[config.mk]
export PLATFORM = asap7
export DESIGN_NAME = led_chaser
export DESIGN_NICKNAME = d
export VERILOG_FILES = /design/src/rtl/led_chaser.sv
export SDC_FILE = /design/constraint.sdc
export NUM_CORES = 1
export LEC_CHECK = 0
export BUFFER_PORTS_ARGS = -buffer_cell BUFx4_ASAP7_75t_R
export CAP_MARGIN = 20
export CORE_UTILIZATION = 50
export CORNER = BC
export CTS_CLUSTER_DIAMETER = 8
export DETAILED_ROUTE_END_ITERATION = 10
export HOLD_SLACK_MARGIN = 3.0
export PLACE_DENSITY = 0.72
export REMOVE_ABC_BUFFERS = 1
export SETUP_SLACK_MARGIN = 20.0
export SYNTH_ARGS = -nofsm -noshare
export SYNTH_HDL_FRONTEND = slang
export SYNTH_SLANG_ARGS = --single-unit
export TNS_END_PERCENT = 5
[constraint.sdc]
# times in ps, capacitances in fF
create_clock -name CLOCK_50 -period 390 [get_ports CLOCK_50]
set_input_delay 78 -clock CLOCK_50 [delete_from_list [all_inputs] [get_ports CLOCK_50]]
set_output_delay 78 -clock CLOCK_50 [all_outputs]
set_load 3 [all_outputs]
[src/rtl/led_chaser.sv]
// rtl/led_chaser.sv - programmable tick divider driving a rotate/bounce/fill/hold LED pattern sequencer
// Optional manual single-step input enabled by defining LED_CHASER_STEP_EN.
module led_chaser #(
  parameter int          WIDTH       = 10,
  parameter int          DIV_W       = 27,
  parameter int unsigned DIV_DEFAULT = 12444444
) (
  input  logic             CLOCK_50,
  input  logic             reset,
  input  logic             enable,
  input  logic [1:0]       mode,
  input  logic             dir,
  input  logic             load_div,
  input  logic [DIV_W-1:0] div_value,
`ifdef LED_CHASER_STEP_EN
  input  logic             step,
`endif
  output logic             tick,
  output logic [WIDTH-1:0] leds,
  output logic             wrap
);

  localparam logic [DIV_W-1:0] DIV_INIT = DIV_W'(DIV_DEFAULT);
  localparam logic [WIDTH-1:0] ONE      = WIDTH'(1);

  logic [DIV_W-1:0] div_reg;
  logic [DIV_W-1:0] cnt;
  logic             bounce_up;
  logic [1:0]       mode_q;

  logic [WIDTH-1:0] step_leds;
  logic             step_up;
  logic             step_wrap;
  logic             one_hot;
  logic             manual;
  logic             fire;
  logic             mode_change;

`ifdef LED_CHASER_STEP_EN
  assign manual = step & ~enable;
`else
  assign manual = 1'b0;
`endif

  assign fire        = (enable && (cnt == '0)) || manual;
  assign mode_change = (mode != mode_q);

  // Next pattern for one step; the registered mode is used so a mode
  // change always restarts cleanly before the new mode steps.
  always_comb begin
    step_leds = leds;
    step_up   = bounce_up;
    step_wrap = 1'b0;
    one_hot   = (leds != '0) && ((leds & (leds - ONE)) == '0);
    case (mode_q)
      2'd0: begin
        if (!dir) begin
          step_leds = {leds[WIDTH-2:0], leds[WIDTH-1]};
          step_wrap = leds[WIDTH-1];
        end else begin
          step_leds = {leds[0], leds[WIDTH-1:1]};
          step_wrap = leds[0];
        end
      end
      2'd1: begin
        if (!one_hot) begin
          step_leds = ONE;
          step_up   = 1'b1;
        end else if (bounce_up) begin
          if (leds[WIDTH-1]) begin
            step_leds = leds >> 1;
            step_up   = 1'b0;
          end else begin
            step_leds = leds << 1;
            step_up   = ~leds[WIDTH-2];
          end
        end else begin
          if (leds[0]) begin
            step_leds = leds << 1;
            step_up   = 1'b1;
          end else begin
            step_leds = leds >> 1;
            if (leds[1]) begin
              step_up   = 1'b1;
              step_wrap = 1'b1;
            end
          end
        end
      end
      2'd2: begin
        if (&leds) begin
          step_leds = '0;
          step_wrap = 1'b1;
        end else begin
          step_leds = {leds[WIDTH-2:0], 1'b1};
        end
      end
      default: begin
        step_leds = leds;
      end
    endcase
  end

  always_ff @(posedge CLOCK_50) begin
    if (reset) begin
      div_reg   <= DIV_INIT;
      cnt       <= DIV_INIT;
      leds      <= ONE;
      bounce_up <= 1'b1;
      mode_q    <= mode;
      tick      <= 1'b0;
      wrap      <= 1'b0;
    end else begin
      tick <= 1'b0;
      wrap <= 1'b0;
      if (load_div) begin
        div_reg <= div_value;
      end
      if (mode_change) begin
        leds      <= ONE;
        bounce_up <= 1'b1;
        mode_q    <= mode;
        cnt       <= load_div ? div_value : div_reg;
      end else if (load_div) begin
        cnt <= div_value;
      end else if (fire) begin
        cnt       <= div_reg;
        tick      <= 1'b1;
        wrap      <= step_wrap;
        leds      <= step_leds;
        bounce_up <= step_up;
      end else if (enable) begin
        cnt <= cnt - DIV_W'(1);
      end
    end
  end

endmodule

==> results.md, run 1 <==
- Cell at the root of the clock tree: BUFx4_ASAP7_75t_R
- Detail Placement HPWL: 950 um
- Initial Utilization: 0.506
- Number of maximum-capacitance constraint violations: 0
- Share of layout cells above drive strength 1: 0.350
- Clk pin slew, worst setup/hold paths: 19 ps
- Site row count: 43
- Post-CTS setup buffers: 0
- DRC violation total after the first TritonRoute iteration: 86
- Final core occ: 0.552
- Gpl congestion: 0.567
- Total count of max-transition violations in the final report: 0
- P per Cell Area: 9310 mW/mm2
- Overall die height: 13.7 um
- VDD IR-drop max: 3.29 mV
- Detail-routed via count per cell: 7.86
- Synthesized instance count: 551
- Data required time at the worst endpoint: 431 ps
- TritonCTS clock tree: built
- Final critical-path setup slack: 111 ps
- Via count: 5,211
- Share of Yosys cell area claimed by the top area cell type: 0.294
- Flip-flop and latch count after synthesis: 69
- CTS Hold Buffers Added: 0
- Minimum hold slack: 34.1 ps
- Unrepaired setup endpoints after global routing: false
- Total Routed Length: 1420 um
- Top cells by area, synth: DFFHQNx1_ASAP7_75t_R (29%), AO21x1_ASAP7_75t_R (7.7%), OA21x2_ASAP7_75t_R (7.4%), NAND2x1_ASAP7_75t_R (6.9%), NOR2x1_ASAP7_75t_R (3.8%)
- Maximum fanout along the worst path: 23
- Total number of clock tree sinks: 69
- Total I/O pin count: 46
- Final Power: 696 uW
- Pre-CTS WS: 87.1 ps
- Slew Limit Headroom: 0.537
- Count of warnings emitted by yosys: 1
- Ys async rst share: 0
- Transition at the pin with the smallest max-transition slack: 148 ps
- Total negative setup slack: 0 ps
- Resize count post-CTS: 0
- Top flip-flop cell by instance count after synthesis: DFFHQNx1_ASAP7_75t_R
- Die boundary width: 13.7 um
- Final Hold Fails: 0
- Final min period: 279 ps
- Wire length of the first global-routing pass: 2270 um
- Critical path launch point type: flop
- Top achievable clock speed: 3590 MHz
- Largest net degree at the start of global routing: 57
- CP Data Arrival Time: 319 ps
- Finish-stage setup viols: 0
- Mean area per synthesized cell: 0.124 um2
- Growth of design area from synthesis to finish: 9.09%
- Fin nets: 606
- Total clock buffers created by CTS: 9
- Number of levels the H-tree was split into: 3
- Post-synthesis sequential area ratio: 0.294
- Fin crit share: 0.714
- First drt pass iteration count: 4
- Gr usage total: 0.0920
- Leakage: 46.9 nW
- Critical path start-end classification: flop to flop
- Clock tree buffer depth: 2
- Hold crit path type: primary input to flop
- Top cells by instance count after synthesis: DFFHQNx1_ASAP7_75t_R (69), AO21x1_ASAP7_75t_R (60), NAND2x1_ASAP7_75t_R (54), OA21x2_ASAP7_75t_R (50), INVx1_ASAP7_75t_R (39)
- Most numerous cell in the Yosys netlist: DFFHQNx1_ASAP7_75t_R
- Die ar.: 188 um2
- Final worst clock skew: 3.37 ps
- DRC violations left: 0
- Detail Route Antenna Nets: 0
- Outcome: finished, final reports clean
- Wire length per cell: 2.14 um
- Insertion delay to the later sink of the worst-skew pair: 48 ps
- Synth Cell Area: 68.5 um2
- Placeable core region: 135 um2
- Post-synth top area cell: DFFHQNx1_ASAP7_75t_R
- Remaining global-route overflow: 0
- Antenna diode count: 0
- Count of buffers inserted at the top-level ports: 45
- Synth cell types: 41
- Critical path endpoint category: flop
- Number of global-route vias before repair: 4,726
## layer usage
layer	track usage	share of wire	wire length, um	up-vias
M1	-	-	-	2032
M2	0.219	0.41	577	2811
M3	0.175	0.47	672	324
M4	0.0216	0.087	124	44
M5	0.0326	0.032	45	0
M6	0	0	0	0
M7	0	0	0	-
## power breakdown
part           total, mW  switching [mW]  leakage [nW]  internal, mW
clock              0.256           0.108          2.03         0.148
combinational      0.133          0.0625          34.5        0.0708
sequential         0.307          0.0220          10.4         0.285
total              0.696           0.193          46.9         0.503
## cells by family (layout without fill, tap and decap cells)
logic type      count (synthesis)  after routing  share of synthesized area
fa+ha+maj                       1              1                    0.00191
xor+xnor                       17             17                     0.0398
flops                          69             69                      0.294
compound gates                192            192                      0.315
simple gates                  193            193                      0.271
buf+inv                        79            105                     0.0781
## worst paths after layout
path / start / end / slack [ps] / depth (start not counted)
max: mode_q[1] / cnt[9] / 111 / 6
min: mode[1] / mode_q[1] / 34 / 1
max reg2reg: mode_q[1] / cnt[9] / 111 / 6
min reg2reg: cnt[11] / cnt[11] / 45 / 1
## cells in the final DEF (no fill, tap or decap), drive strengths merged, types with 10 or more instances in the layout
cell    instances
AND2           21
AND3           29
AND4           22
AO21           60
AO221          12
BUF            64
DFFHQN         69
INV            41
NAND2          54
NOR2           30
OA21           50
OA211          20
OAI21          10
OR3            16
## through the flow
stage               std cells  cell area, um2
floorplan                 511            64.9
global placement          647            72.4
detailed placement        647            72.4
CTS                       663            74.8
global route              663            74.8
finish                    663            74.8
## critical path: stages (launching register included)
cell	delay (ps)
DFFHQNx1_ASAP7_75t_R	64
XOR2x2_ASAP7_75t_R	38
AND3x1_ASAP7_75t_R	49
AND2x2_ASAP7_75t_R	57
AOI221x1_ASAP7_75t_R	27
OAI21x1_ASAP7_75t_R	10
AO21x1_ASAP7_75t_R	14
## layout make-up
class / instances / area, um2
fillers: 708 / 60.7
multi-input cells: 403 / 43.1
flip-flops and latches: 69 / 20.1
repair buffers: 50 / 5.03
well taps: 86 / 2.51
clock buffers: 14 / 2.13
inverters: 39 / 1.71
clock inverters: 2 / 0.204
(Power assumes the default switching activity.)
==> run 2, diff against run 1 <==
--- a/config.mk
+++ b/config.mk
@@ -5,6 +5,7 @@
 export SDC_FILE = /design/constraint.sdc
 export NUM_CORES = 1
 export LEC_CHECK = 0
+export ABC_AREA = 1
 export BUFFER_PORTS_ARGS = -buffer_cell BUFx4_ASAP7_75t_R
 export CAP_MARGIN = 20
 export CORE_UTILIZATION = 50
@@ -12,7 +13,7 @@
 export CTS_CLUSTER_DIAMETER = 8
 export DETAILED_ROUTE_END_ITERATION = 10
 export HOLD_SLACK_MARGIN = 3.0
-export PLACE_DENSITY = 0.72
+export PLACE_DENSITY = 0.71
 export REMOVE_ABC_BUFFERS = 1
 export SETUP_SLACK_MARGIN = 20.0
 export SYNTH_ARGS = -nofsm -noshare
==> constraint.sdc (replaced) <==
# times in ps, capacitances in fF
create_clock -name CLOCK_50 -period 290 [get_ports CLOCK_50]
set_input_delay 58 -clock CLOCK_50 [delete_from_list [all_inputs] [get_ports CLOCK_50]]
set_output_delay 58 -clock CLOCK_50 [all_outputs]
set_load 3 [all_outputs]
==> results.md, run 2 <==
- Detail-routed via count per cell: 7.24
- Most common cell after layout, fill and taps aside: NAND2x1_ASAP7_75t_R
- Total I/O pin count: 46
- CP Data Arrival Time: 287 ps
- Total Routed Length: 1460 um
- Compound-gate portion of the synthesized area: 0.322
- Synth cell types: 37
- Antenna diode count: 0
- Gr usage total: 0.0934
- Area of the multi-input gates: 48.6 um2
- Fin crit share: 0.867
- Simple-gate share of the synthesized area: 0.296
- Die ar.: 202 um2
- Mean area per synthesized cell: 0.121 um2
- Detail Placement HPWL: 1070 um
- Unrepaired setup endpoints after global routing: false
- Insertion delay to the later sink of the worst-skew pair: 48 ps
- Synth Cell Area: 74.5 um2
- Remaining global-route overflow: 0
- Inst Count DP: 722
- Transition at the pin with the smallest max-transition slack: 87.2 ps
- VDD IR-drop max: 2.61 mV
- Hold crit path type: primary input to flop
- Critical path launch point type: flop
- Cells along the critical path: NAND2x1 > NOR2x2 > AND3x1 > NAND3x2 > NOR2x2 > BUFx3 > AOI21x1 > AOI21x1 > OAI21x1
- Setup slack of the most critical reg-to-reg path: 38 ps
- Wire length per cell: 1.98 um
- Leakage: 50.3 nW
- Gpl congestion: 0.580
- First drt pass iteration count: 4
- Number of maximum-capacitance constraint violations: 0
- Overall die height: 14.2 um
- Cell depth of the worst hold path: 1
- Largest net degree at the start of global routing: 41
- Total number of clock tree sinks: 69
- Share of Yosys cell area claimed by the top area cell type: 0.270
- Count of buffers inserted at the top-level ports: 45
- Clk pin slew, worst setup/hold paths: 17 ps
- Ys async rst share: 0
- Most used cells in the layout excluding fill and tap cells: NAND2x1_ASAP7_75t_R (78), DFFHQNx1_ASAP7_75t_R (69), AOI21x1_ASAP7_75t_R (59), AO21x1_ASAP7_75t_R (57), BUFx4_ASAP7_75t_R (54)
- Outcome: finished, final reports clean
- Post-CTS setup buffers: 0
- Slew Limit Headroom: 0.727
- TritonCTS clock tree: built
- Finish-stage setup viols: 0
- Capture point of the worst reg-to-reg path: cnt[23]
- Cell at the root of the clock tree: BUFx4_ASAP7_75t_R
- Number of cells on the worst reg-to-reg path: 9
- Count of warnings emitted by yosys: 1
- Top achievable clock speed: 3980 MHz
- Detail Route Antenna Nets: 0
- Critical path endpoint category: flop
- Worst-path cell with the longest stage delay: DFFHQNx1_ASAP7_75t_R
- DRC violation total after the first TritonRoute iteration: 131
- Top flip-flop cell by instance count after synthesis: DFFHQNx1_ASAP7_75t_R
- Data required time at the worst endpoint: 326 ps
- DRC violations left: 0
- Final min period: 252 ps
- Register area: 20.1 um2
- Initial Utilization: 0.516
- Flip-flop and latch count after synthesis: 69
- Total clock buffers created by CTS: 9
- Final core occ: 0.564
- Dominant combinational cell family by area after synthesis: compound AO/OA/AOI/OAI gates
- Minimum hold slack: 15.0 ps
- Clock tree buffer depth: 2
- Die boundary width: 14.2 um
- Summed area of non-filler cells in the final layout: 81.5 um2
- Total count of max-transition violations in the final report: 0
- Area share of fa/ha/maj cells after synthesis: 0
- Share of layout cells above drive strength 1: 0.295
- Critical path start-end classification: flop to flop
- Fin nets: 679
- Final-layout fill cell count: 800
- Maximum fanout along the worst path: 11
- Total negative setup slack: 0 ps
- Resize count post-CTS: 0
- Post-synth top area cell: DFFHQNx1_ASAP7_75t_R
- Via count: 5,341
- CTS Hold Buffers Added: 0
- Crit path largest cell delay: 47 ps
- Final instance count without filler cells: 738
- Growth of design area from synthesis to finish: 9.29%
- FF-to-FF Start: cnt[4]
- Post-DP Area: 79.6 um2
- Placeable core region: 144 um2
- Wire length of the first global-routing pass: 2400 um
- Final worst clock skew: 2.87 ps
- Post-synthesis sequential area ratio: 0.270
- Source of the worst hold timing path: mode[0]
- Top cells by instance count after synthesis: NAND2x1_ASAP7_75t_R (78), DFFHQNx1_ASAP7_75t_R (69), AOI21x1_ASAP7_75t_R (59), AO21x1_ASAP7_75t_R (57), OAI21x1_ASAP7_75t_R (48)
- Number of global-route vias before repair: 5,219
- Endpoint of the worst hold-timing path: mode_q[0]
- Number of levels the H-tree was split into: 3
- Top cells by area, synth: DFFHQNx1_ASAP7_75t_R (27%), AOI21x1_ASAP7_75t_R (9.2%), NAND2x1_ASAP7_75t_R (9.2%), OAI21x1_ASAP7_75t_R (7.5%), AO21x1_ASAP7_75t_R (6.7%)
- P per Cell Area: 11,000 mW/mm2
- Synthesized instance count: 614
- XOR/XNOR share of the synthesized area: 0.0346
- Most numerous cell in the Yosys netlist: NAND2x1_ASAP7_75t_R
- Final Hold Fails: 0
- Site row count: 44
==> run 2: cell types whose count changed after synthesis, moves of 8 or more <==
cell,previous run,this run
AOI211x1_ASAP7_75t_R,9,0
AND4x1_ASAP7_75t_R,16,6
OAI21x1_ASAP7_75t_R,10,48
OA211x2_ASAP7_75t_R,20,12
AO32x1_ASAP7_75t_R,9,1
AOI21x1_ASAP7_75t_R,5,59
AO221x1_ASAP7_75t_R,12,0
NAND2x1_ASAP7_75t_R,54,78
NAND3x1_ASAP7_75t_R,1,18
AND3x1_ASAP7_75t_R,27,11
OA21x2_ASAP7_75t_R,50,28
==> run 2: where the power goes <==
part,internal [mW],leakage (nW),switching [mW],total [mW]
logic,0.0983,38.4,0.111,0.210
clock network,0.144,1.46,0.135,0.280
registers,0.383,10.4,0.0252,0.409
total,0.626,50.3,0.272,0.898
==> run 2: area by class of cell <==
cell class                      instances  share of cell area
Multi-Input combinational cell        455               0.597
Sequential cell                        69               0.247
Timing Repair Buffer                   59              0.0721
Tap cell                               88              0.0315
Inverter                               51              0.0297
Clock buffer                           14              0.0208
Clock inverter                          2             0.00179
==> run 2: routing by layer <==
layer / vias up / routed length [um] / track usage
M1: 2130 / - / -
M2: 2887 / 555 / 0.204
M3: 279 / 745 / 0.192
M4: 45 / 116 / 0.0243
M5: 0 / 46 / 0.0322
M6: 0 / 0 / 0
M7: - / 0 / 0
==> run 2: critical path, delay by kind of cell (launching register included) <==
family                 cells  cell delay (ps)
and+or+nand+nor            5              127
buffers and inverters      1               27
DFF                        1               47
AOI/OAI and AO/OA          3               32
==> run 2: logic make-up (layout without fill, tap and decap cells) <==
| family | Yosys count | after routing |
|---|---|---|
| AO/OA/AOI/OAI | 219 | 219 |
| flip-flops | 69 | 69 |
| AND/OR/NAND/NOR | 220 | 220 |
| XOR/XNOR | 16 | 16 |
| buffers and inverters | 90 | 126 |
==> run 2: metrics by stage <==
stage | total power, mW | setup slack [ps]
finish | 0.898 | 38.5
global route | 0.920 | 30.2
detailed placement | 0.630 | 40.3
global placement | 0.628 | 46.9
floorplan | 0.581 | -44.6
CTS | 0.899 | 40.2
==> run 2: worst max-delay path by stage <==
stage / from / endpoint / slack, ps / cells past startpoint
floorplan: mode[1] / cnt[26] / -45 / 7
global placement: cnt[6] / cnt[17] / 47 / 9
detailed placement: cnt[6] / cnt[25] / 40 / 9
CTS: cnt[4] / cnt[23] / 40 / 9
global route: cnt[4] / cnt[23] / 30 / 9
finish: cnt[4] / cnt[23] / 38 / 9
==> run 3, diff against run 2 <==
--- a/config.mk
+++ b/config.mk
@@ -14,7 +14,6 @@
 export DETAILED_ROUTE_END_ITERATION = 10
 export HOLD_SLACK_MARGIN = 3.0
 export PLACE_DENSITY = 0.71
-export REMOVE_ABC_BUFFERS = 1
 export SETUP_SLACK_MARGIN = 20.0
 export SYNTH_ARGS = -nofsm -noshare
 export SYNTH_HDL_FRONTEND = slang
==> results.md, run 3 (synthesized netlist as in run 2, its figures left out) <==
- Outcome: finished, final reports clean
- M4 WL: 110 um
- Detail Placement HPWL: 1080 um
- DRC violations left: 0
- Site row count: 44
- First drt pass iteration count: 4
- Total number of clock tree sinks: 69
- CTS Hold Buffers Added: 0
- Clock tree buffer depth: 2
- Transition at the pin with the smallest max-transition slack: 102 ps
- Finish-stage setup viols: 0
- Remaining global-route overflow: 0
- Summed area of non-filler cells in the final layout: 81.4 um2
- Area of the multi-input gates: 48.6 um2
- Final Hold Fails: 0
- Detail-routed via count per cell: 7.25
- Fin nets: 680
- Hold crit path type: primary input to flop
- Final worst clock skew: 3.00 ps
- Final min period: 247 ps
- Total I/O pin count: 46
- Slew Limit Headroom: 0.682
- Total count of max-transition violations in the final report: 0
- Leakage: 50.3 nW
- Total Routed Length: 1470 um
- Resize count post-CTS: 0
- Detailed-routing wirelength on M2: 620 um
- TritonCTS clock tree: built
- Gr usage total: 0.0949
- Clk pin slew, worst setup/hold paths: 16 ps
- Growth of design area from synthesis to finish: 9.21%
- Die boundary width: 14.2 um
- Die ar.: 202 um2
- Number of levels the H-tree was split into: 3
- Count of buffers inserted at the top-level ports: 45
- Initial Utilization: 0.516
- Top achievable clock speed: 4040 MHz
- Via count: 5,343
- Register area: 20.1 um2
- Wire length per cell: 1.99 um
- Setup slack of the most critical reg-to-reg path: 43 ps
- Critical path launch point type: flop
- Post-synthesis net count: 648
- Final-layout fill cell count: 778
- Fin crit share: 0.853
- Placeable core region: 144 um2
- P per Cell Area: 10,900 mW/mm2
- Maximum fanout along the worst path: 12
- Total negative setup slack: 0 ps
- DRC violation total after the first TritonRoute iteration: 91
- Total clock buffers created by CTS: 9
- Critical path start-end classification: flop to flop
- VDD IR-drop max: 2.69 mV
- Routed length on M3: 691 um
- Most common cell after layout, fill and taps aside: NAND2x1_ASAP7_75t_R
- Number of global-route vias before repair: 5,109
- Gpl congestion: 0.568
- CP Data Arrival Time: 286 ps
- Wire length of the first global-routing pass: 2440 um
- Data required time at the worst endpoint: 328 ps
- Share of layout cells above drive strength 1: 0.294
- Critical path endpoint category: flop
- Cell at the root of the clock tree: BUFx4_ASAP7_75t_R
- Unrepaired setup endpoints after global routing: false
- Post-DP Area: 79.7 um2
- Insertion delay to the later sink of the worst-skew pair: 47 ps
- Post-CTS setup buffers: 0
- Detail Route Antenna Nets: 0
- Largest net degree at the start of global routing: 40
- Number of maximum-capacitance constraint violations: 0
- Most used cells in the layout excluding fill and tap cells: NAND2x1_ASAP7_75t_R (78), DFFHQNx1_ASAP7_75t_R (69), AOI21x1_ASAP7_75t_R (59), AO21x1_ASAP7_75t_R (57), BUFx4_ASAP7_75t_R (54)
- Overall die height: 14.2 um
- Antenna diode count: 0
-- run 3: worst paths after layout --
path / end / cells past startpoint / startpoint
max: cnt[17] / 9 / cnt[4]
min: mode_q[0] / 1 / mode[0]
max reg2reg: cnt[17] / 9 / cnt[4]
min reg2reg: div_reg[21] / 2 / div_reg[21]
-- run 3: through the flow --
step                hold slack [ps]  total power, mW  setup slack [ps]   util  std cells
finish                         16.2            0.886              42.6  0.564        737
global route                   12.2            0.912              30.9  0.564        737
CTS                            14.2            0.889              43.1  0.564        737
detailed placement             45.8            0.631              40.4  0.552        723
global placement               45.7            0.629              47.3  0.552        723
floorplan                      44.0            0.600              78.7      -        614
-- run 3: power by group --
group	leakage (nW)	internal (mW)	switching (mW)
logic	38.5	0.0990	0.112
registers	10.4	0.384	0.0251
clock network	1.36	0.141	0.126
-- run 3: layout make-up --
| type | instances | share of cell area |
|---|---|---|
| flip-flops and latches | 69 | 0.247 |
| repair buffers | 60 | 0.0733 |
| well taps | 88 | 0.0315 |
| clock buffers | 14 | 0.0208 |
| inverters | 51 | 0.0297 |
| multi-input cells | 455 | 0.598 |
-- run 3: critical path, stage by stage, from the launching register on --
cell	delay [ps]
DFFHQNx1_ASAP7_75t_R	47
NAND2x1_ASAP7_75t_R	22
NOR2x2_ASAP7_75t_R	17
AND3x1_ASAP7_75t_R	35
NAND3x2_ASAP7_75t_R	23
NOR2x2_ASAP7_75t_R	29
INVx3_ASAP7_75t_R	23
OA21x2_ASAP7_75t_R	22
NAND2x1_ASAP7_75t_R	7
AOI21x1_ASAP7_75t_R	8
-- run 3: metal layers --
layer,up-vias,global-route usage,share of wire
M7,-,0,0
M3,250,0.180,0.47
M5,0,0.0320,0.030
M4,47,0.0206,0.075
M1,2130,-,-
M6,0,0,0
M2,2916,0.229,0.42
